This design was run with modified .lib files in place of the original ASAP7 PDK's. Gate delays, capacitances and power were changed (see the excerpt below), so these are not the results of the original ASAP7. The PDK's .lef, .gds and wire RC files are unchanged.

==> config.mk <==
export PLATFORM = asap7
export DESIGN_NAME = de_mdu_issue_flat
export DESIGN_NICKNAME = d
export VERILOG_FILES = /design/src/rtl/de_mdu_issue_pkg.sv /design/src/rtl/de_mdu_issue_if.sv /design/src/rtl/de_mdu_issue_mdu_hazard_chk.sv /design/src/rtl/de_mdu_issue.sv /design/src/flat_wrapper.sv
export SDC_FILE = /design/constraint.sdc
export NUM_CORES = 1
export LEC_CHECK = 0
export BUFFER_PORTS_ARGS = -buffer_cell BUFx2_ASAP7_75t_R
export CELL_PAD_IN_SITES_DETAIL_PLACEMENT = 0
export CELL_PAD_IN_SITES_GLOBAL_PLACEMENT = 1
export CORE_AREA = 1 1 18.5 18.7
export CORNER = TC
export DETAILED_ROUTE_END_ITERATION = 6
export DIE_AREA = 0 0 19.5 19.7
export PLACE_DENSITY_LB_ADDON = 0.08
export REMOVE_ABC_BUFFERS = 1
export SLEW_MARGIN = 20
export SYNTH_ARGS = -nofsm -noshare
export SYNTH_HDL_FRONTEND = slang
export SYNTH_HIERARCHICAL = 1
export SYNTH_MINIMUM_KEEP_SIZE = 0
export SYNTH_SLANG_ARGS = --single-unit
export TC_NLDM_LIB_FILES = /design/modified/asap7sc7p5t_AO_RVT_TT_nldm_211120.lib /design/modified/asap7sc7p5t_INVBUF_RVT_TT_nldm_220122.lib /design/modified/asap7sc7p5t_OA_RVT_TT_nldm_211120.lib /design/modified/asap7sc7p5t_SIMPLE_RVT_TT_nldm_211120.lib /design/modified/asap7sc7p5t_SEQ_RVT_TT_nldm_220123.lib
==> constraint.sdc <==
# times in ps, capacitances in fF
create_clock -name clk -period 330 [get_ports clk]
set_clock_uncertainty 5 [all_clocks]
set_input_delay 49.5 -clock clk [delete_from_list [all_inputs] [get_ports clk]]
set_output_delay 49.5 -clock clk [all_outputs]
set_load 1 [all_outputs]
==> src/rtl/de_mdu_issue_pkg.sv <==
// Shared definitions for the D/E issue stage: MDU op encodings and the
// "no exception" code.
package de_mdu_issue_pkg;

   typedef enum logic [3:0] {
      MDU_OP_NOPE  = 4'd0,
      MDU_OP_MULT  = 4'd1,
      MDU_OP_MULTU = 4'd2,
      MDU_OP_DIV   = 4'd3,
      MDU_OP_DIVU  = 4'd4,
      MDU_OP_MTHI  = 4'd5,
      MDU_OP_MTLO  = 4'd6,
      MDU_OP_MFHI  = 4'd7,
      MDU_OP_MFLO  = 4'd8
   } mdu_op_t;

   localparam logic [4:0]  EXC_NONE    = 5'd0;
   localparam logic [31:0] EXC_PC_BOOT = 32'h0000_4180;

endpackage

==> src/rtl/de_mdu_issue_if.sv <==
// D/E issue bus: D-stage fields and control in, E-stage fields and stall out.
// The optional mdu_stall_cnt member exists only when MDU_STALL_CNT_EN is defined.
interface de_mdu_issue_if;

   logic        req;
   logic        other_stall;
   logic        mdu_busy;
   logic [31:0] d_pc;
   logic [31:0] d_instr;
   logic        d_bd;
   logic [4:0]  d_exc;
   logic [31:0] d_rs_val;
   logic [31:0] d_rt_val;
   logic [3:0]  d_mdu_op;
   logic        d_mdu_start;
   logic        d_mdu_use;

   logic        stall_d;
   logic [31:0] e_pc;
   logic [31:0] e_instr;
   logic        e_bd;
   logic [4:0]  e_exc;
   logic [31:0] e_d1;
   logic [31:0] e_d2;
   logic [3:0]  e_mdu_op;
   logic        e_mdu_start;
`ifdef MDU_STALL_CNT_EN
   logic [31:0] mdu_stall_cnt;
`endif

   // Master drives the D side (decode/CP0/MDU); slave is the issue register.
   modport master (
      output req, other_stall, mdu_busy, d_pc, d_instr, d_bd, d_exc,
             d_rs_val, d_rt_val, d_mdu_op, d_mdu_start, d_mdu_use,
      input  stall_d, e_pc, e_instr, e_bd, e_exc, e_d1, e_d2,
             e_mdu_op, e_mdu_start
`ifdef MDU_STALL_CNT_EN
      , input mdu_stall_cnt
`endif
   );

   modport slave (
      input  req, other_stall, mdu_busy, d_pc, d_instr, d_bd, d_exc,
             d_rs_val, d_rt_val, d_mdu_op, d_mdu_start, d_mdu_use,
      output stall_d, e_pc, e_instr, e_bd, e_exc, e_d1, e_d2,
             e_mdu_op, e_mdu_start
`ifdef MDU_STALL_CNT_EN
      , output mdu_stall_cnt
`endif
   );

endinterface

==> src/rtl/de_mdu_issue_mdu_hazard_chk.sv <==
// MDU structural hazard: an instruction touching HI/LO must wait while the
// MDU is busy, or while a start sits in E (busy rises one cycle after start).
module de_mdu_issue_mdu_hazard_chk (
   input  logic i_mdu_use,
   input  logic i_mdu_busy,
   input  logic i_e_mdu_start,
   output logic o_mdu_stall
);

   // Pure combinational interlock.
   always_comb begin
      o_mdu_stall = i_mdu_use & (i_mdu_busy | i_e_mdu_start);
   end

endmodule

==> src/rtl/de_mdu_issue.sv <==
// D/E pipeline register with MDU interlock. Flushes to EXC_PC on a CP0 request,
// inserts bubbles while D is stalled, and blocks MDU starts from faulting
// instructions. Optional feature: MDU_STALL_CNT_EN adds a saturating
// count of MDU stall cycles (not counted while req is high).
module de_mdu_issue
   import de_mdu_issue_pkg::*;
#(
   parameter logic [31:0] EXC_PC = EXC_PC_BOOT
) (
   input  logic            clk,
   input  logic            reset,
   de_mdu_issue_if.slave   bus
);

   logic        w_mdu_stall;
   logic        w_stall_d;

   logic [31:0] r_pc;
   logic [31:0] r_instr;
   logic        r_bd;
   logic [4:0]  r_exc;
   logic [31:0] r_d1;
   logic [31:0] r_d2;
   logic [3:0]  r_mdu_op;
   logic        r_mdu_start;

   de_mdu_issue_mdu_hazard_chk u_hazard (
      .i_mdu_use     (bus.d_mdu_use),
      .i_mdu_busy    (bus.mdu_busy),
      .i_e_mdu_start (r_mdu_start),
      .o_mdu_stall   (w_mdu_stall)
   );

   // Stall is deliberately not masked by req; the flush takes priority in the register.
   always_comb begin
      w_stall_d = w_mdu_stall | bus.other_stall;
   end

   // E register: reset > flush > bubble (keeps PC/BD for EPC) > load.
   always_ff @(posedge clk) begin
      if (reset) begin
         r_pc        <= 32'd0;
         r_instr     <= 32'd0;
         r_bd        <= 1'b0;
         r_exc       <= EXC_NONE;
         r_d1        <= 32'd0;
         r_d2        <= 32'd0;
         r_mdu_op    <= MDU_OP_NOPE;
         r_mdu_start <= 1'b0;
      end else if (bus.req) begin
         r_pc        <= EXC_PC;
         r_instr     <= 32'd0;
         r_bd        <= 1'b0;
         r_exc       <= EXC_NONE;
         r_d1        <= 32'd0;
         r_d2        <= 32'd0;
         r_mdu_op    <= MDU_OP_NOPE;
         r_mdu_start <= 1'b0;
      end else if (w_stall_d) begin
         r_pc        <= bus.d_pc;
         r_instr     <= 32'd0;
         r_bd        <= bus.d_bd;
         r_exc       <= EXC_NONE;
         r_d1        <= 32'd0;
         r_d2        <= 32'd0;
         r_mdu_op    <= MDU_OP_NOPE;
         r_mdu_start <= 1'b0;
      end else begin
         r_pc        <= bus.d_pc;
         r_instr     <= bus.d_instr;
         r_bd        <= bus.d_bd;
         r_exc       <= bus.d_exc;
         r_d1        <= bus.d_rs_val;
         r_d2        <= bus.d_rt_val;
         if (bus.d_exc != EXC_NONE) begin
            r_mdu_op    <= MDU_OP_NOPE;
            r_mdu_start <= 1'b0;
         end else begin
            r_mdu_op    <= bus.d_mdu_op;
            r_mdu_start <= bus.d_mdu_start;
         end
      end
   end

   assign bus.stall_d     = w_stall_d;
   assign bus.e_pc        = r_pc;
   assign bus.e_instr     = r_instr;
   assign bus.e_bd        = r_bd;
   assign bus.e_exc       = r_exc;
   assign bus.e_d1        = r_d1;
   assign bus.e_d2        = r_d2;
   assign bus.e_mdu_op    = r_mdu_op;
   assign bus.e_mdu_start = r_mdu_start;

`ifdef MDU_STALL_CNT_EN
   logic [31:0] r_stall_cnt;

   // Saturating count of MDU-stall cycles outside of a flush.
   always_ff @(posedge clk) begin
      if (reset) begin
         r_stall_cnt <= 32'd0;
      end else if (w_mdu_stall && !bus.req && (r_stall_cnt != 32'hFFFF_FFFF)) begin
         r_stall_cnt <= r_stall_cnt + 32'd1;
      end
   end

   assign bus.mdu_stall_cnt = r_stall_cnt;
`endif

endmodule

==> src/flat_wrapper.sv <==
// flat-port wrapper written by rule: the top's interface ports become plain ports
module de_mdu_issue_flat import de_mdu_issue_pkg::*;
#(
   parameter logic [31:0] EXC_PC = EXC_PC_BOOT
)
  (clk, reset, bus_req, bus_other_stall, bus_mdu_busy, bus_d_pc, bus_d_instr, bus_d_bd, bus_d_exc, bus_d_rs_val, bus_d_rt_val, bus_d_mdu_op, bus_d_mdu_start, bus_d_mdu_use, bus_stall_d, bus_e_pc, bus_e_instr, bus_e_bd, bus_e_exc, bus_e_d1, bus_e_d2, bus_e_mdu_op, bus_e_mdu_start);
  de_mdu_issue_if bus_i ();
  input  logic clk;
  input  logic reset;
  input wire logic [$bits(bus_i.req)-1:0] bus_req;
  input wire logic [$bits(bus_i.other_stall)-1:0] bus_other_stall;
  input wire logic [$bits(bus_i.mdu_busy)-1:0] bus_mdu_busy;
  input wire logic [$bits(bus_i.d_pc)-1:0] bus_d_pc;
  input wire logic [$bits(bus_i.d_instr)-1:0] bus_d_instr;
  input wire logic [$bits(bus_i.d_bd)-1:0] bus_d_bd;
  input wire logic [$bits(bus_i.d_exc)-1:0] bus_d_exc;
  input wire logic [$bits(bus_i.d_rs_val)-1:0] bus_d_rs_val;
  input wire logic [$bits(bus_i.d_rt_val)-1:0] bus_d_rt_val;
  input wire logic [$bits(bus_i.d_mdu_op)-1:0] bus_d_mdu_op;
  input wire logic [$bits(bus_i.d_mdu_start)-1:0] bus_d_mdu_start;
  input wire logic [$bits(bus_i.d_mdu_use)-1:0] bus_d_mdu_use;
  output wire logic [$bits(bus_i.stall_d)-1:0] bus_stall_d;
  output wire logic [$bits(bus_i.e_pc)-1:0] bus_e_pc;
  output wire logic [$bits(bus_i.e_instr)-1:0] bus_e_instr;
  output wire logic [$bits(bus_i.e_bd)-1:0] bus_e_bd;
  output wire logic [$bits(bus_i.e_exc)-1:0] bus_e_exc;
  output wire logic [$bits(bus_i.e_d1)-1:0] bus_e_d1;
  output wire logic [$bits(bus_i.e_d2)-1:0] bus_e_d2;
  output wire logic [$bits(bus_i.e_mdu_op)-1:0] bus_e_mdu_op;
  output wire logic [$bits(bus_i.e_mdu_start)-1:0] bus_e_mdu_start;
  assign bus_i.req = bus_req;
  assign bus_i.other_stall = bus_other_stall;
  assign bus_i.mdu_busy = bus_mdu_busy;
  assign bus_i.d_pc = bus_d_pc;
  assign bus_i.d_instr = bus_d_instr;
  assign bus_i.d_bd = bus_d_bd;
  assign bus_i.d_exc = bus_d_exc;
  assign bus_i.d_rs_val = bus_d_rs_val;
  assign bus_i.d_rt_val = bus_d_rt_val;
  assign bus_i.d_mdu_op = bus_d_mdu_op;
  assign bus_i.d_mdu_start = bus_d_mdu_start;
  assign bus_i.d_mdu_use = bus_d_mdu_use;
  assign bus_stall_d = bus_i.stall_d;
  assign bus_e_pc = bus_i.e_pc;
  assign bus_e_instr = bus_i.e_instr;
  assign bus_e_bd = bus_i.e_bd;
  assign bus_e_exc = bus_i.e_exc;
  assign bus_e_d1 = bus_i.e_d1;
  assign bus_e_d2 = bus_i.e_d2;
  assign bus_e_mdu_op = bus_i.e_mdu_op;
  assign bus_e_mdu_start = bus_i.e_mdu_start;
  de_mdu_issue #(.EXC_PC(EXC_PC)) u_core (.clk(clk), .reset(reset), .bus(bus_i));
endmodule
==> asap7_excerpts/config.mk <==
# Excerpt of asap7/config.mk
# A value set with ?= is a default, which the design's own settings replace.
export DONT_USE_CELLS          = *x1p*_ASAP7* *xp*_ASAP7*
export DONT_USE_CELLS          += SDF* ICG*
export MIN_ROUTING_LAYER       ?= M2
export MIN_CLK_ROUTING_LAYER   ?= M4
export MAX_ROUTING_LAYER       ?= M7
==> asap7_excerpts/tech.lef <==
# Excerpt of asap7/lef/asap7_tech_1x_201209.lef
LAYER M1
  TYPE ROUTING ;
  DIRECTION VERTICAL ;
  PITCH 0.036 ;
  WIDTH 0.018 ;
END M1
LAYER M2
  TYPE ROUTING ;
  DIRECTION HORIZONTAL ;
  WIDTH 0.018 ;
  PITCH 0.045 0.036 ;
END M2
LAYER M3
  TYPE ROUTING ;
  DIRECTION VERTICAL ;
  PITCH 0.036 ;
  WIDTH 0.018 ;
END M3
LAYER M4
  TYPE ROUTING ;
  DIRECTION HORIZONTAL ;
  PITCH 0.048 ;
  WIDTH 0.024 ;
END M4
LAYER M5
  TYPE ROUTING ;
  DIRECTION VERTICAL ;
  PITCH 0.048 ;
  WIDTH 0.024 ;
END M5
LAYER M6
  TYPE ROUTING ;
  DIRECTION HORIZONTAL ;
  PITCH 0.064 ;
  WIDTH 0.032 ;
END M6
LAYER M7
  TYPE ROUTING ;
  DIRECTION VERTICAL ;
  PITCH 0.064 ;
  WIDTH 0.032 ;
  TYPE ROUTING ;
  DIRECTION VERTICAL ;
END M7
# Excerpt of asap7/lef/asap7sc7p5t_28_R_1x_220121a.lef
SITE asap7sc7p5t
  CLASS CORE ;
  SIZE 0.054 BY 0.270 ;
END asap7sc7p5t
==> asap7_excerpts/setRC.tcl <==
# Excerpt of asap7/setRC.tcl
# kohm/um and fF/um, for estimates until the routed wires are extracted.
set_layer_rc -layer M2 -resistance 4.62311E-02 -capacitance 1.84542E-01
set_layer_rc -layer M3 -resistance 3.63251E-02 -capacitance 1.53955E-01
set_layer_rc -layer M4 -resistance 2.03083E-02 -capacitance 1.89434E-01
set_layer_rc -layer M5 -resistance 1.93005E-02 -capacitance 1.71593E-01
set_layer_rc -layer M6 -resistance 1.18619E-02 -capacitance 1.76146E-01
set_layer_rc -layer M7 -resistance 1.25311E-02 -capacitance 1.47030E-01
set_wire_rc -signal -resistance 3.23151E-02 -capacitance 1.73323E-01
set_wire_rc -clock -resistance 5.13971E-02 -capacitance 1.44549E-01
==> asap7_excerpts/modified/cells.lib <==
/* modified .lib (not the original values) */
/* An excerpt, not the whole library; the values are the modified ones that the flow read. Cells:
   for some kinds of gate, the type with the most total area after synthesis of the first run. Some
   cells of the worst setup path after synthesis of the first run are included. Some of that path's
   arcs have their delay table, with only the index points near the path's slews and loads. The
   other tables are samples, cut to their first index points. Units and nominal conditions, the same
   in each file, are given once. Everything else is left out. */
/* /design/modified/asap7sc7p5t_INVBUF_RVT_TT_nldm_220122.lib (modified) */
library (asap7sc7p5t_INVBUF_RVT_TT_nldm_211120) {
  delay_model : table_lookup;
  capacitive_load_unit (1,ff);
  leakage_power_unit : "1pW";
  time_unit : "1ps";
  voltage_unit : "1V";
  input_threshold_pct_fall : 50;
  input_threshold_pct_rise : 50;
  nom_voltage : 0.7;
  output_threshold_pct_fall : 50;
  output_threshold_pct_rise : 50;
  slew_lower_threshold_pct_fall : 10;
  slew_lower_threshold_pct_rise : 10;
  slew_upper_threshold_pct_fall : 90;
  slew_upper_threshold_pct_rise : 90;
  lu_table_template (delay_template_7x7_x1) {
    variable_1 : input_net_transition;
    variable_2 : total_output_net_capacitance;
  }
  power_lut_template (power_template_7x7_x1) {
    variable_1 : input_transition_time;
    variable_2 : total_output_net_capacitance;
  }
  cell (BUFx12f_ASAP7_75t_R) {
    area : 0.26244;
    leakage_power () {
      value : 679.392;
    }
    pin (Y) {
      direction : output;
      function : "A";
      max_capacitance : 368.64;
    }
    pin (A) {
      direction : input;
      capacitance : 2.41317;
    }
  }
  cell (BUFx3_ASAP7_75t_R) {
    area : 0.08748;
    pin (Y) {
      direction : output;
      function : "A";
      max_capacitance : 92.16;
      timing () {
        related_pin : "A";
        timing_sense : positive_unate;
        timing_type : combinational;
        cell_fall (delay_template_7x7_x1) {
          index_1 ("10, 20, 40");
          index_2 ("1.44, 2.88, 5.76, 11.52");
          values ( \
            "20.1662, 22.623, 26.756, 34.0958", \
            "24.2248, 26.66, 30.7701, 37.9237", \
            "31.0515, 33.6134, 37.8597, 45.2268" \
          );
        }
      }
    }
    pin (A) {
      direction : input;
      capacitance : 0.648478;
    }
  }
  cell (INVx1_ASAP7_75t_R) {
    area : 0.04374;
    leakage_power () {
      value : 34.2764;
    }
    pin (Y) {
      direction : output;
      function : "!A";
      max_capacitance : 46.08;
      timing () {
        related_pin : "A";
        timing_sense : negative_unate;
        timing_type : combinational;
        cell_fall (delay_template_7x7_x1) {
          index_1 ("10, 20");
          index_2 ("0.72, 1.44");
          values ( \
            "11.5695, 15.2394", \
            "15.1592, 20.0615" \
          );
        }
      }
      internal_power () {
        related_pin : "A";
        rise_power (power_template_7x7_x1) {
          index_1 ("5, 10");
          index_2 ("0.72, 1.44");
          values ( \
            "0.136165, 0.139728", \
            "0.130185, 0.133547" \
          );
        }
      }
    }
    pin (A) {
      direction : input;
      capacitance : 0.526939;
    }
  }
}
/* /design/modified/asap7sc7p5t_OA_RVT_TT_nldm_211120.lib (modified) */
library (asap7sc7p5t_OA_RVT_TT_nldm_211120) {
  lu_table_template (delay_template_7x7_x1) {
    variable_1 : input_net_transition;
    variable_2 : total_output_net_capacitance;
  }
  cell (OA21x2_ASAP7_75t_R) {
    area : 0.10206;
    leakage_power () {
      value : 195.604;
    }
    pin (Y) {
      direction : output;
      function : "(A1 * B) + (A2 * B)";
      max_capacitance : 92.16;
      timing () {
        related_pin : "A2";
        timing_sense : positive_unate;
        timing_type : combinational;
        cell_fall (delay_template_7x7_x1) {
          index_1 ("20, 40");
          index_2 ("1.44, 2.88, 5.76");
          values ( \
            "40.4167, 45.369, 53.578", \
            "49.0233, 54.0042, 62.2479" \
          );
        }
      }
    }
    pin (A1) {
      direction : input;
      capacitance : 0.410466;
    }
    pin (A2) {
      direction : input;
      capacitance : 0.432819;
    }
    pin (B) {
      direction : input;
      capacitance : 0.423764;
    }
  }
}
/* /design/modified/asap7sc7p5t_SIMPLE_RVT_TT_nldm_211120.lib (modified) */
library (asap7sc7p5t_SIMPLE_RVT_TT_nldm_211120) {
  lu_table_template (delay_template_7x7_x1) {
    variable_1 : input_net_transition;
    variable_2 : total_output_net_capacitance;
  }
  power_lut_template (power_template_7x7_x1) {
    variable_1 : input_transition_time;
    variable_2 : total_output_net_capacitance;
  }
  cell (AND2x2_ASAP7_75t_R) {
    area : 0.08748;
    leakage_power () {
      value : 182.739;
    }
    pin (Y) {
      direction : output;
      function : "(A * B)";
      max_capacitance : 92.16;
      timing () {
        related_pin : "A";
        timing_sense : positive_unate;
        timing_type : combinational;
        cell_rise (delay_template_7x7_x1) {
          index_1 ("5, 10");
          index_2 ("1.44, 2.88, 5.76");
          values ( \
            "19.4254, 23.0074, 29.2308", \
            "20.6363, 24.2075, 30.4549" \
          );
        }
      }
    }
    pin (A) {
      direction : input;
      capacitance : 0.497826;
    }
    pin (B) {
      direction : input;
      capacitance : 0.542112;
    }
  }
  cell (NOR2x2_ASAP7_75t_R) {
    area : 0.1458;
    leakage_power () {
      value : 134.583;
    }
    pin (Y) {
      direction : output;
      function : "(!A * !B)";
      max_capacitance : 92.16;
      timing () {
        related_pin : "B";
        timing_sense : negative_unate;
        timing_type : combinational;
        cell_rise (delay_template_7x7_x1) {
          index_1 ("5, 10, 20, 40");
          index_2 ("1.44, 2.88");
          values ( \
            "10.5158, 14.1759", \
            "12.4626, 16.2205", \
            "15.6595, 20.1726", \
            "19.9366, 25.8246" \
          );
        }
      }
      internal_power () {
        related_pin : "B";
        rise_power (power_template_7x7_x1) {
          index_1 ("5, 10");
          index_2 ("1.44, 2.88, 5.76");
          values ( \
            "0.59822, 0.606165, 0.616266", \
            "0.58397, 0.598004, 0.610957" \
          );
        }
      }
    }
    pin (A) {
      direction : input;
      capacitance : 1.64117;
    }
    pin (B) {
      direction : input;
      capacitance : 1.74321;
    }
  }
  cell (OR4x1_ASAP7_75t_R) {
    area : 0.10206;
    pin (Y) {
      direction : output;
      function : "(A) + (B) + (C) + (D)";
      max_capacitance : 46.08;
      timing () {
        related_pin : "C";
        timing_sense : positive_unate;
        timing_type : combinational;
        cell_fall (delay_template_7x7_x1) {
          index_1 ("5, 10");
          index_2 ("0.72, 1.44, 2.88");
          values ( \
            "50.3623, 56.0518, 65.3143", \
            "51.8309, 57.5299, 66.7794" \
          );
        }
      }
    }
    pin (A) {
      direction : input;
      capacitance : 0.620022;
    }
    pin (B) {
      direction : input;
      capacitance : 0.573929;
    }
    pin (C) {
      direction : input;
      capacitance : 0.569688;
    }
    pin (D) {
      direction : input;
      capacitance : 0.589921;
    }
  }
  cell (OR5x1_ASAP7_75t_R) {
    area : 0.11664;
    leakage_power () {
      value : 90.6501;
    }
    pin (Y) {
      direction : output;
      function : "(A) + (B) + (C) + (D) + (E)";
      max_capacitance : 46.08;
    }
    pin (A) {
      direction : input;
      capacitance : 0.537327;
    }
    pin (B) {
      direction : input;
      capacitance : 0.488454;
    }
    pin (C) {
      direction : input;
      capacitance : 0.486726;
    }
    pin (D) {
      direction : input;
      capacitance : 0.487381;
    }
    pin (E) {
      direction : input;
      capacitance : 0.526182;
    }
  }
}
/* /design/modified/asap7sc7p5t_SEQ_RVT_TT_nldm_220123.lib (modified) */
library (asap7sc7p5t_SEQ_RVT_TT_nldm_220123) {
  lu_table_template (delay_template_7x7) {
    variable_1 : input_net_transition;
    variable_2 : total_output_net_capacitance;
  }
  power_lut_template (passive_power_template_7x1) {
    variable_1 : input_transition_time;
  }
  cell (DFFHQNx1_ASAP7_75t_R) {
    area : 0.2916;
    leakage_power () {
      value : 234.332;
    }
    pin (QN) {
      direction : output;
      function : "IQN";
      max_capacitance : 46.08;
      timing () {
        related_pin : "CLK";
        timing_sense : non_unate;
        timing_type : rising_edge;
        cell_rise (delay_template_7x7) {
          index_1 ("5, 10, 20");
          index_2 ("0.72, 1.44");
          values ( \
            "55.325, 61.075", \
            "57.3613, 63.1178", \
            "61.2061, 66.9643" \
          );
        }
      }
    }
    pin (CLK) {
      direction : input;
      capacitance : 0.403526;
      internal_power () {
        when : "(!D * !QN)";
        fall_power (passive_power_template_7x1) {
          index_1 ("5, 10, 20");
          values ( \
            "0.665651, 0.66167, 0.654827" \
          );
        }
      }
    }
    pin (D) {
      direction : input;
      capacitance : 0.474999;
    }
    ff (IQN,IQNN) {
      clocked_on : "CLK";
      next_state : "!D";
    }
  }
}
The following results are with the modified .lib, not the original.
Yosys cells after proc, flatten, opt, wreduce, memory -nomap -nowiden

Index checks and enable logic that the tools add are counted.

Register bits after elaboration: 139
Output and inout port bits: 140

Muxes and demuxes: 1
Bitwise gates (word level): 3
Reduce and logical (&&, ||, !) cells: 4

Operators with widths:

| cell               | number |
|---|---|
| 15-bit two-way mux | 1 |
| 5-bit nonzero test | 1 |
| 4-bit OR reduction | 1 |
| 3-bit OR reduction | 1 |
| 1-bit bitwise OR   | 2 |
| 2-bit OR reduction | 1 |
| 1-bit bitwise AND  | 1 |

Depth between registers and ports, before layout

Gate-level depths: netlist of the first run.

Word-level depth: 4
Mapped depth: 8
Mapped depth without buffers: 4

Modules after synthesis

The synthesis of the first run kept the hierarchy.

By module, submodules not included:

| module                      | instances | cells each | area an instance (um^2) | sequential area each (um^2) |
|---|---|---|---|---|
| de_mdu_issue                | 1         | 547        | 69.022                  | 40.532 |
| de_mdu_issue_mdu_hazard_chk | 1         | 2          | 0.190                   | 0.000 |

Least setup slack after synthesis of the first run

Ideal clock, no wire load.

Path type: register to register
From: register u_core.r_mdu_start, in the netlist u_core/bus.e_mdu_start
To: register u_core.r_d1[26], in the netlist u_core/bus.e_d1[26]
Library setup time: 24.2 ps
Data arrival time: 279.4 ps
Required time: 300.8 ps
Slack: 21.5 ps
Stages on the path, launching flop included: 9
Path through: DFFHQNx1 > INVx1 > OA21x2 > BUFx3 > OR4x1 > BUFx3 > BUFx12f > BUFx12f > NOR2x2

Word-level cells in the longest chain between the ends: 4

Ends and longest elaborated chain:

| element                             | RTL line                          | RTL |
|---|---|---|
| from (decl)                         | de_mdu_issue.sv:25                | `logic r_mdu_start;` |
| from (signal assigned)              | de_mdu_issue.sv:80                | `r_mdu_start <= bus.d_mdu_start;` |
| 1-bit bitwise OR                    | de_mdu_issue_mdu_hazard_chk.sv:12 | `o_mdu_stall = i_mdu_use & (i_mdu_busy \| i_e_mdu_start);` |
| 1-bit bitwise AND                   | de_mdu_issue_mdu_hazard_chk.sv:12 |  |
| named net u_core.w_mdu_stall        | de_mdu_issue.sv:15                | `logic w_mdu_stall;` |
| 1-bit bitwise OR                    | de_mdu_issue.sv:36                | `w_stall_d = w_mdu_stall \| bus.other_stall;` |
| 3-bit OR reduction (no source line) | --                                |  |
| to (signal assigned)                | de_mdu_issue.sv:73                | `r_d1 <= bus.d_rs_val;` |
| to (decl)                           | de_mdu_issue.sv:22                | `logic [31:0] r_d1;` |

The timed path passes the listed nets, and every way through them passes these cells.
A chain may end at the register's enable or synchronous reset.

Worst setup path after layout of the first run

From: register u_core.r_mdu_start, in the netlist u_core/bus.e_mdu_start
To: output bus_stall_d

Word-level cells in the longest chain between the ends: 3

Ends and longest elaborated chain:

| element                      | RTL line                          | RTL |
|---|---|---|
| 1-bit bitwise OR             | de_mdu_issue_mdu_hazard_chk.sv:12 |  |
| 1-bit bitwise AND            | de_mdu_issue_mdu_hazard_chk.sv:12 |  |
| named net u_core.w_mdu_stall | de_mdu_issue.sv:15                |  |
| 1-bit bitwise OR             | de_mdu_issue.sv:36                |  |
| to (decl)                    | flat_wrapper.sv:22                | `output wire logic [$bits(bus_i.stall_d)-1:0] bus_stall_d;` |

The timed path passes the listed nets, and every way through them passes these cells.

The excerpt's cells in the synthesized netlist of the first run

Instances and area:

| cell type       | number | area (um^2) |
|---|---|---|
| DFFHQNx1        | 139    | 40.532 |
| INVx1           | 246    | 10.760 |
| NOR2x2          | 40     | 5.832 |
| AND2x2          | 30     | 2.624 |
| BUFx12f         | 5      | 1.312 |
| BUFx3           | 8      | 0.700 |
| OA21x2          | 4      | 0.408 |
| OR5x1           | 1      | 0.117 |
| OR4x1           | 1      | 0.102 |
| other types (4) | 75     | 6.823 |
| total           | 549    | 69.211 |

Slew, load and delay along the worst setup path after synthesis of the first run

Ideal clock, no wire load.

Path type: register to register
Clock arrival at the launching flip-flop: 0.0 ps

Arc by arc:

| cell type | pins      | edges        | input slew (ps) | fanout | load (fF) | cell delay (ps) | output arrival (ps) |
|---|---|---|---|---|---|---|---|
| DFFHQNx1  | CLK -> QN | rise -> rise | 0.0             | 1      | 0.53      | 51.7            | 51.7 |
| INVx1     | A -> Y    | rise -> fall | 18.9            | 2      | 1.43      | 19.5            | 71.3 |
| OA21x2    | A2 -> Y   | fall -> fall | 21.3            | 1      | 0.65      | 38.2            | 109.5 |
| BUFx3     | A -> Y    | fall -> fall | 12.5            | 2      | 1.10      | 20.6            | 130.1 |
| OR4x1     | C -> Y    | fall -> fall | 8.2             | 1      | 0.65      | 50.7            | 180.8 |
| BUFx3     | A -> Y    | fall -> fall | 18.9            | 7      | 6.30      | 31.0            | 211.9 |
| BUFx12f   | A -> Y    | fall -> fall | 20.6            | 10     | 15.94     | 28.2            | 240.1 |
| BUFx12f   | A -> Y    | fall -> fall | 16.7            | 10     | 17.37     | 27.3            | 267.4 |
| NOR2x2    | B -> Y    | fall -> rise | 17.6            | 1      | 0.48      | 12.0            | 279.4 |

Data arrival time: 279.4 ps
Required time: 300.8 ps
Slack: 21.5 ps

The following results are with the modified .lib, not the original.
==> results of run 1 <==
[where the power goes]
part	switching [mW]	internal (mW)
combinational	0.0551	0.100
sequential	0.00322	0.596
clock	0.197	0.366
[worst paths after layout]
kind,start,to,slack [ps],cells past startpoint
worst min-delay path,bus_d_rt_val[15],u_core/bus.e_d2[15]$_SDFF_PP0_,2,4
worst max register to register,u_core/bus.e_mdu_start$_SDFF_PP0_,u_core/bus.e_d2[5]$_SDFF_PP0_,28,6
worst max-delay path,u_core/bus.e_mdu_start$_SDFF_PP0_,bus_stall_d,13,4
worst min register to register,u_core/bus.e_mdu_start$_SDFF_PP0_,u_core/bus.e_instr[27]$_SDFF_PP0_,149,5
[logic make-up (layout without fill, tap and decap cells)]
| family | Yosys count | after routing | share of synthesized area [%] |
|---|---|---|---|
| buf+inv | 266 | 848 | 19.2 |
| flops | 139 | 139 | 58.6 |
| compound gates | 4 | 4 | 0.590 |
| simple gates | 140 | 140 | 21.7 |
[per-layer routing]
layer	up-vias	wire length [um]	part of all wire [%]	GRT usage, %
M1	2545	-	-	-
M2	2691	715	41	11.8
M3	341	731	42	10.1
M4	127	197	11	3.79
M5	0	104	5.9	2.50
M6	0	0	0	0
M7	-	0	0	0
[critical path, stage by stage (launching register included)]
cell and delay, ps:
DFFHQNx1 63, INVx2 14, OA21x2 37, OR2x2 34, BUFx3 22
[registers in the layout, indices dropped and copies added (netlist names)]
signal and count:
u_core/bus.e_d2 32, u_core/bus.e_pc 32, u_core/bus.e_instr 32, u_core/bus.e_mdu_op 4, u_core/bus.e_exc 5, u_core/bus.e_d1 32, u_core/bus.e_bd 1, u_core/bus.e_mdu_start 1
[layout by cell type (no fill, tap or decap), drive strengths merged]
master / count
OR5: 1
AND2: 30
NOR3: 5
BUF: 592
OR4: 1
NOR2: 102
OA21: 4
OR2: 1
INV: 256
DFFHQN: 139
[cell type report]
type / instances / area (um2)
clock buffers: 21 / 4.86
inverters: 246 / 10.8
flip-flops and latches: 139 / 40.5
well taps: 130 / 3.79
repair buffers: 571 / 42.0
multi-input cells: 144 / 15.4
clock inverters: 10 / 0.875
fillers: 1651 / 188
[repair_timing]
item	in CTS	in global routing
setup endpoints to repair	0	1
hold buffers	198	79
hold endpoints to repair	139	43
gates resized for setup	0	2
==> impl_metrics.env, run 1 <==
export IMPL_outcome="finished, final reports clean"
export IMPL_crit_path_max_fanout=2
export IMPL_fin_nets=1264
export IMPL_yosys_cell_types_count=13
export IMPL_cp_end_kind="output port"
export IMPL_grt_overflow_total=0
export IMPL_grt_total_usage_pct=5.70
export IMPL_drive_gt1_share_pct=59.9
export IMPL_dp_hpwl_um=1370
export IMPL_start_kind="flip-flop"
export IMPL_placed_cells=953
export IMPL_io_buffers=284
export IMPL_ant_nets=0
export IMPL_path_clk_slew_ps=16
export IMPL_die_area_um2=384
export IMPL_rsz0062_at_grt="no"
export IMPL_vdd_ir_drop_max_mv=3.66
export IMPL_worst_slack_ps=12.6
export IMPL_cts_max_path_buffers=2
export IMPL_wl_per_cell_um=1.39
export IMPL_synth_area_um2=69.2
export IMPL_drv_slew=0
export IMPL_async_flop_share_pct=0
export IMPL_avgSynthCellArea_um2=0.126
export IMPL_hold_slack_ps=2.06
export IMPL_grt_max_degree=31
export IMPL_die_height_um=19.7
export IMPL_ys_seq_area_share_pct=58.6
export IMPL_yosysMostFrequentCell="INVx1"
export IMPL_ys_seq_elements=139
export IMPL_design_area_um2=118
export IMPL_synth_commonest_cells="INVx1 (246), DFFHQNx1 (139), NOR2x1 (62)"
export IMPL_tightest_slew_ps=83.6
export IMPL_htree_levels=4
export IMPL_grt_pass1_wl_um=2760
export IMPL_p_per_area_mw_per_mm2=11200
export IMPL_gp_congestion=0.540
export IMPL_synth_top_flop_cell="DFFHQNx1"
export IMPL_area_growth_syn_to_layout_pct=70.8
export IMPL_setup_viol=0
export IMPL_power_mw=1.32
export IMPL_vias_per_cell=4.52
export IMPL_drc=0
export IMPL_yosys_top_cells_area="DFFHQNx1 (59%), INVx1 (16%), NOR2x2 (8.4%)"
export IMPL_cts_tree="built"
export IMPL_fmax_ghz=3.15
export IMPL_pre_cts_ws_ps=27.0
export IMPL_hold_path_class="in2reg"
export IMPL_rows=65
export IMPL_cts_sinks=139
export IMPL_numCtsBuffers=17
export IMPL_dr_pass1_iters=3
export IMPL_maxSlewHeadroom_pct=73.9
export IMPL_critPathKind="reg2out"
export IMPL_vias=5704
export IMPL_required_ps=276
export IMPL_die_w_um=19.5
export IMPL_ios=285
export IMPL_period_needed_ps=317
export IMPL_final_setup_tns_ps=0
export IMPL_first_global_vias=6000
export IMPL_instances_no_fill=1261
export IMPL_p_leak_nw=95.3
export IMPL_maxCapViolations=0
export IMPL_cts_root_buf="BUFx4"
export IMPL_synth_cells=549
export IMPL_yosysTopAreaCellShare_pct=58.6
export IMPL_initial_core_util_pct=22.6
export IMPL_finalHoldViolCount=0
export IMPL_antennaDiodeCount=0
export IMPL_synth_area_leader_cell="DFFHQNx1"
export IMPL_fin_crit_sh_pct=96.2
export IMPL_drt_iter0_markers=57
export IMPL_critPathArrivalTime_ps=263
export IMPL_utilization_pct=38.6
export IMPL_coreArea_um2=306
export IMPL_yosysWarnings=34
export IMPL_insertion_delay_ps=92
export IMPL_wl_um=1750
export IMPL_dpl_cell_area_um2=92.2
export IMPL_cts_setup_buffers=0
Note: power is estimated with default switching activity, not from simulation.
==> run 2, diff against run 1 <==
==> constraint.sdc (replaced) <==
# times in ps, capacitances in fF
create_clock -name clk -period 400 [get_ports clk]
set_clock_uncertainty 5 [all_clocks]
set_input_delay 40 -clock clk [delete_from_list [all_inputs] [get_ports clk]]
set_output_delay 40 -clock clk [all_outputs]
set_load 1 [all_outputs]
The following results are with the modified .lib, not the original.
==> run 2 against run 1 <==
Effect of this change: wire length rose by 0.63%; register-to-register slack got worse by 16 ps; combinational power fell by 10%; critical path depth rose by 1; clock-buffer cell count rose by 4; setup slack got worse by 0.35 ps.
==> impl_metrics.env, run 2 (same netlist as run 1, synthesis figures left out) <==
export IMPL_die_height_um=19.7
export IMPL_r2r_setup_slack_ps=12
export IMPL_dp_hpwl_um=1300
export IMPL_vias_per_cell=4.50
export IMPL_p_per_area_mw_per_mm2=9450
export IMPL_final_cell_mix="BUFx2 (628), INVx1 (246), DFFHQNx1 (139), NOR2x1 (61), NOR2x2 (41)"
export IMPL_grt_overflow_total=0
export IMPL_die_area_um2=384
export IMPL_io_buffers=284
export IMPL_coreArea_um2=306
export IMPL_outcome="finished, final reports clean"
export IMPL_final_common_cell="BUFx2"
export IMPL_vdd_ir_drop_max_mv=3.14
export IMPL_grt_max_degree=107
export IMPL_area_growth_syn_to_layout_pct=79.8
export IMPL_critPathArrivalTime_ps=451
export IMPL_numCtsBuffers=17
export IMPL_wl_per_cell_um=1.33
export IMPL_critPathKind="reg2reg"
export IMPL_fmax_ghz=2.58
export IMPL_antennaDiodeCount=0
export IMPL_cts_max_path_buffers=2
export IMPL_worstReg2RegEnd="u_core/bus.e_d2[11]$_SDFF_PP0_"
export IMPL_initial_core_util_pct=22.6
export IMPL_tightest_slew_ps=288
export IMPL_cts_root_buf="BUFx4"
export IMPL_required_ps=463
export IMPL_fin_crit_sh_pct=96.9
export IMPL_path_clk_slew_ps=18
export IMPL_hold_path_class="in2reg"
export IMPL_finalHoldViolCount=0
export IMPL_cp_end_kind="flip-flop"
export IMPL_final_setup_tns_ps=0
export IMPL_dr_pass1_iters=4
export IMPL_vias=5944
export IMPL_maxCapViolations=0
export IMPL_htree_levels=4
export IMPL_period_needed_ps=388
export IMPL_maxSlewHeadroom_pct=9.93
export IMPL_die_w_um=19.5
export IMPL_p_leak_nw=101
export IMPL_reg2reg_depth=5
export IMPL_cpPeakStageDelay_ps=67
export IMPL_drt_iter0_markers=54
export IMPL_r2r_start="u_core/bus.e_mdu_start$_SDFF_PP0_"
export IMPL_worstSetupStartpoint="u_core/bus.e_mdu_start$_SDFF_PP0_"
export IMPL_first_global_vias=5848
export IMPL_crit_end="u_core/bus.e_d2[11]$_SDFF_PP0_"
export IMPL_setup_viol=0
export IMPL_hold_slack_ps=3.78
export IMPL_wl_um=1760
export IMPL_drv_slew=0
export IMPL_grt_pass1_wl_um=2660
export IMPL_cts_tree="built"
export IMPL_start_kind="flip-flop"
export IMPL_insertion_delay_ps=93
export IMPL_fillers=1659
export IMPL_ant_nets=0
export IMPL_crit_slowest_cell="OR4x1"
export IMPL_ios=285
export IMPL_drc=0
export IMPL_rows=65
export IMPL_crit_chain="INVx1 -> OA21x2 -> OR4x1 -> BUFx24 -> NOR2x1"
export IMPL_grt_total_usage_pct=5.54
export IMPL_rsz0062_at_grt="no"
export IMPL_gp_congestion=0.539
export IMPL_cts_sinks=139
export IMPL_fin_nets=1323
export IMPL_crit_path_max_fanout=106
export IMPL_drive_gt1_share_pct=62.0
## run 2: stage by stage
stage	utilization (%)	cells	area [um2]	total power [mW]	setup WS [ps]
2_1_floorplan	-	529	66.7	0.563	-676
3_3_place_gp	30.0	945	91.7	0.590	78.8
3_5_place_dp	30.0	945	91.7	0.590	82.9
4_1_cts	37.1	1174	114	1.16	67.4
5_1_grt	40.7	1321	124	1.21	50.5
6_report	40.7	1321	124	1.18	12.2
## run 2: how the worst min path moves through the flow
| stage | start | to | slack, ps | cells past startpoint |
|---|---|---|---|---|
| final | bus_d_instr[31] | u_core/bus.e_instr[31]$_SDFF_PP0_ | 4 | 5 |
| after floorplan | bus_d_bd | u_core/bus.e_bd$_SDFF_PP0_ | 40 | 1 |
| after detailed placement | bus_d_pc[10] | u_core/bus.e_pc[10]$_SDFF_PP0_ | 59 | 2 |
| after CTS | bus_d_rt_val[12] | u_core/bus.e_d2[12]$_SDFF_PP0_ | -35 | 3 |
| after global placement | bus_d_bd | u_core/bus.e_bd$_SDFF_PP0_ | 59 | 2 |
| after global routing | reset | u_core/bus.e_pc[7]$_SDFF_PP0_ | -0.02 | 4 |
## run 2: routing by layer
| layer | up-vias | routed length (um) | GRT usage (%) |
|---|---|---|---|
| M7 | - | 0 | 0 |
| M6 | 0 | 0 | 0 |
| M5 | 0 | 112 | 2.49 |
| M4 | 134 | 235 | 4.64 |
| M3 | 346 | 753 | 9.96 |
| M2 | 2800 | 658 | 10.4 |
| M1 | 2664 | - | - |
## run 2: critical path, delay by kind of cell (launching register included)
kind / cells / cell delay (ps)
simple gates: 2 / 102
flops: 1 / 59
buf+inv: 2 / 69
compound gates: 1 / 39
## run 2: power breakdown
part	internal (mW)	switching, mW	leakage, nW
Clock	0.373	0.170	8.32
Combinational	0.0919	0.0473	61.0
Sequential	0.492	0.00264	31.4
Total	0.957	0.219	101
## run 2: layout make-up
class | count | area [um2] | area share [%]
clock buffers | 25 | 6.05 | 4.86
well taps | 130 | 3.79 | 3.05
multi-input cells | 144 | 15.5 | 12.4
flip-flops and latches | 139 | 40.5 | 32.6
inverters | 246 | 10.8 | 8.64
repair buffers | 630 | 46.3 | 37.2
clock inverters | 7 | 1.57 | 1.27
## run 2: timing repair
item | in CTS | in global routing
hold buffers | 197 | 147
setup buffers | 0 | 0
hold endpoints to repair | 139 | 78
resized for setup | 0 | 1
setup endpoints to repair | 0 | 56
==> run 3, diff against run 2 <==
--- a/config.mk
+++ b/config.mk
@@ -5,13 +5,13 @@
 export SDC_FILE = /design/constraint.sdc
 export NUM_CORES = 1
 export LEC_CHECK = 0
-export BUFFER_PORTS_ARGS = -buffer_cell BUFx2_ASAP7_75t_R
+export BUFFER_PORTS_ARGS = -buffer_cell BUFx4_ASAP7_75t_R
 export CELL_PAD_IN_SITES_DETAIL_PLACEMENT = 0
 export CELL_PAD_IN_SITES_GLOBAL_PLACEMENT = 1
-export CORE_AREA = 1 1 18.5 18.7
+export CORE_AREA = 1 1 14.8 15
 export CORNER = TC
 export DETAILED_ROUTE_END_ITERATION = 6
-export DIE_AREA = 0 0 19.5 19.7
+export DIE_AREA = 0 0 15.8 16
 export PLACE_DENSITY_LB_ADDON = 0.08
 export REMOVE_ABC_BUFFERS = 1
 export SLEW_MARGIN = 20
The following results are with the modified .lib, not the original.
==> run 3 against run 2 <==
Effect of this change: utilization up 25 points; clock power decreased by 17%; total power fell by 6.6%; final cell count fell by 7.3%; clock-buffer cell count down 1; highest routed layer unchanged.
==> impl_metrics.env, run 3 (same netlist as run 1, synthesis figures left out) <==
export IMPL_outcome="finished, final reports clean"
export IMPL_register_area_um2=40.5
export IMPL_p_leak_nw=110
export IMPL_path_clk_slew_ps=16
export IMPL_numCtsBuffers=17
export IMPL_finalHoldViolCount=0
export IMPL_grt_max_degree=80
export IMPL_r2r_start="u_core/bus.e_mdu_start$_SDFF_PP0_"
export IMPL_setup_viol=0
export IMPL_antennaDiodeCount=0
export IMPL_worstReg2RegEnd="u_core/bus.e_d1[19]$_SDFF_PP0_"
export IMPL_p_int_mw=0.902
export IMPL_start_kind="flip-flop"
export IMPL_r2r_setup_slack_ps=57
export IMPL_die_height_um=16
export IMPL_coreArea_um2=190
export IMPL_hold_end="u_core/bus.e_instr[29]$_SDFF_PP0_"
export IMPL_top_usage_layer="M2"
export IMPL_critPathArrivalTime_ps=406
export IMPL_period_needed_ps=343
export IMPL_first_global_vias=5634
export IMPL_hold_depth=4
export IMPL_instances_no_fill=1224
export IMPL_ant_nets=0
export IMPL_switching_share_pct=17.9
export IMPL_vias_per_cell=4.65
export IMPL_pre_cts_ws_ps=83.6
export IMPL_cts_root_buf="BUFx4"
export IMPL_grt_use_m3_pct=14.1
export IMPL_cts_setup_buffers=0
export IMPL_m2Wirelength_um=549
export IMPL_die_area_um2=253
export IMPL_critPathKind="reg2reg"
export IMPL_die_w_um=15.8
export IMPL_comb_power_share_pct=13.7
export IMPL_drv_slew=0
export IMPL_htree_levels=4
export IMPL_ios=285
export IMPL_tightest_slew_ps=164
export IMPL_vdd_ir_drop_max_mv=4.14
export IMPL_rsz0062_at_grt="no"
export IMPL_design_area_um2=125
export IMPL_grt_total_usage_pct=7.94
export IMPL_vias=5694
export IMPL_cp_end_kind="flip-flop"
export IMPL_area_growth_syn_to_layout_pct=80.5
export IMPL_insertion_delay_ps=91
export IMPL_wl_um=1670
export IMPL_clockPowerShare_pct=41.1
export IMPL_crit_path_max_fanout=79
export IMPL_io_buffers=284
export IMPL_drt_iter0_markers=57
export IMPL_m4RoutedLength_um=218
export IMPL_cts_tree="built"
export IMPL_multi_input_area_um2=15.4
export IMPL_placed_cells=918
export IMPL_grt_pass1_wl_um=2520
export IMPL_drc=0
export IMPL_hold_path_class="in2reg"
export IMPL_gp_congestion=0.545
export IMPL_dr_pass1_iters=4
export IMPL_fin_nets=1254
export IMPL_maxSlewHeadroom_pct=48.6
export IMPL_dp_hpwl_um=1200
export IMPL_required_ps=463
export IMPL_wl_per_cell_um=1.37
export IMPL_cts_sinks=139
export IMPL_p_per_area_mw_per_mm2=8790
export IMPL_cts_max_path_buffers=2
export IMPL_initial_core_util_pct=36.5
export IMPL_fillers=992
export IMPL_grt_overflow_total=0
export IMPL_worst_slack_ps=56.9
export IMPL_route_m3_wl_um=758
export IMPL_hold_slack_ps=4.13
export IMPL_grtUsagem2_pct=14.6
export IMPL_rows=51
export IMPL_drive_gt1_share_pct=59.4
export IMPL_final_cell_mix="BUFx4 (285), BUFx2 (274), INVx1 (247), DFFHQNx1 (139), NOR2x1 (62)"
export IMPL_gr_usage_m4_pct=4.86
export IMPL_fmax_ghz=2.91
export IMPL_final_common_cell="BUFx4"
export IMPL_dpl_cell_area_um2=99.3
export IMPL_reg2reg_depth=5
export IMPL_maxCapViolations=0
export IMPL_min_from="bus_d_instr[29]"
export IMPL_seq_power_share_pct=45.1
export IMPL_power_switching_mw=0.196
export IMPL_fin_crit_sh_pct=85.8
-- run 3: cell types whose count changed in the layout (fill, tap and decap cells not counted), sizes merged --
cell	before	now
BUF	655	585
INV	249	254
CKINVDC	4	0
-- run 3: through the flow --
stage	TNS, ps	util (%)	total power, mW
6_report	0	65.9	1.10
5_1_grt	0	65.9	1.12
4_1_cts	0	62.7	1.09
3_5_place_dp	0	52.3	0.612
3_3_place_gp	0	52.3	0.612
2_1_floorplan	-63438	-	0.563
-- run 3: how the worst max path moves through the flow --
stage                                              endpoint  slack, ps                         startpoint
after floorplan           u_core/bus.e_mdu_op[0]$_SDFF_PP0_       -676  u_core/bus.e_mdu_start$_SDFF_PP0_
after global placement       u_core/bus.e_d2[11]$_SDFF_PP0_         86  u_core/bus.e_mdu_start$_SDFF_PP0_
after detailed placement     u_core/bus.e_d2[15]$_SDFF_PP0_         84  u_core/bus.e_mdu_start$_SDFF_PP0_
after CTS                    u_core/bus.e_d1[13]$_SDFF_PP0_         75  u_core/bus.e_mdu_start$_SDFF_PP0_
after global routing         u_core/bus.e_d2[12]$_SDFF_PP0_         50  u_core/bus.e_mdu_start$_SDFF_PP0_
final                        u_core/bus.e_d1[19]$_SDFF_PP0_         57  u_core/bus.e_mdu_start$_SDFF_PP0_
-- run 3: power by group through the flow --
stage          Clock [mW]  Combinational [mW]  Sequential [mW]
6_report            0.452               0.151            0.496
5_1_grt             0.471               0.158            0.495
4_1_cts             0.460               0.136            0.495
3_5_place_dp            0               0.101            0.511
3_3_place_gp            0               0.101            0.511
2_1_floorplan           0              0.0518            0.511
-- run 3: area by class of cell --
type	instances	area share (%)
Multi-Input combinational cell	144	12.3
Clock inverter	8	0.455
Sequential cell	139	32.5
Tap cell	102	2.38
Inverter	246	8.62
Timing Repair Buffer	561	39.7
Clock buffer	24	4.07
-- run 3: per-layer routing --
metal  vias to the layer above  share of wire (%)
M7                           -                  0
M6                           0                  0
M5                           0                8.6
M4                         164                 13
M3                         354                 45
M2                        2650                 33
M1                        2526                  -
-- run 3: what timing repair did --
| action | CTS | global route |
|---|---|---|
| hold buffers | 192 | 82 |
| gates resized for setup | 0 | 0 |
| hold endpoints to repair | 139 | 43 |
-- run 3: worst max-delay path, stage by stage, from the launching register on --
cell and delay (ps):
DFFHQNx1 58, INVx1 18, OA21x2 40, OR4x1 70, BUFx24 49, NOR2x1 31
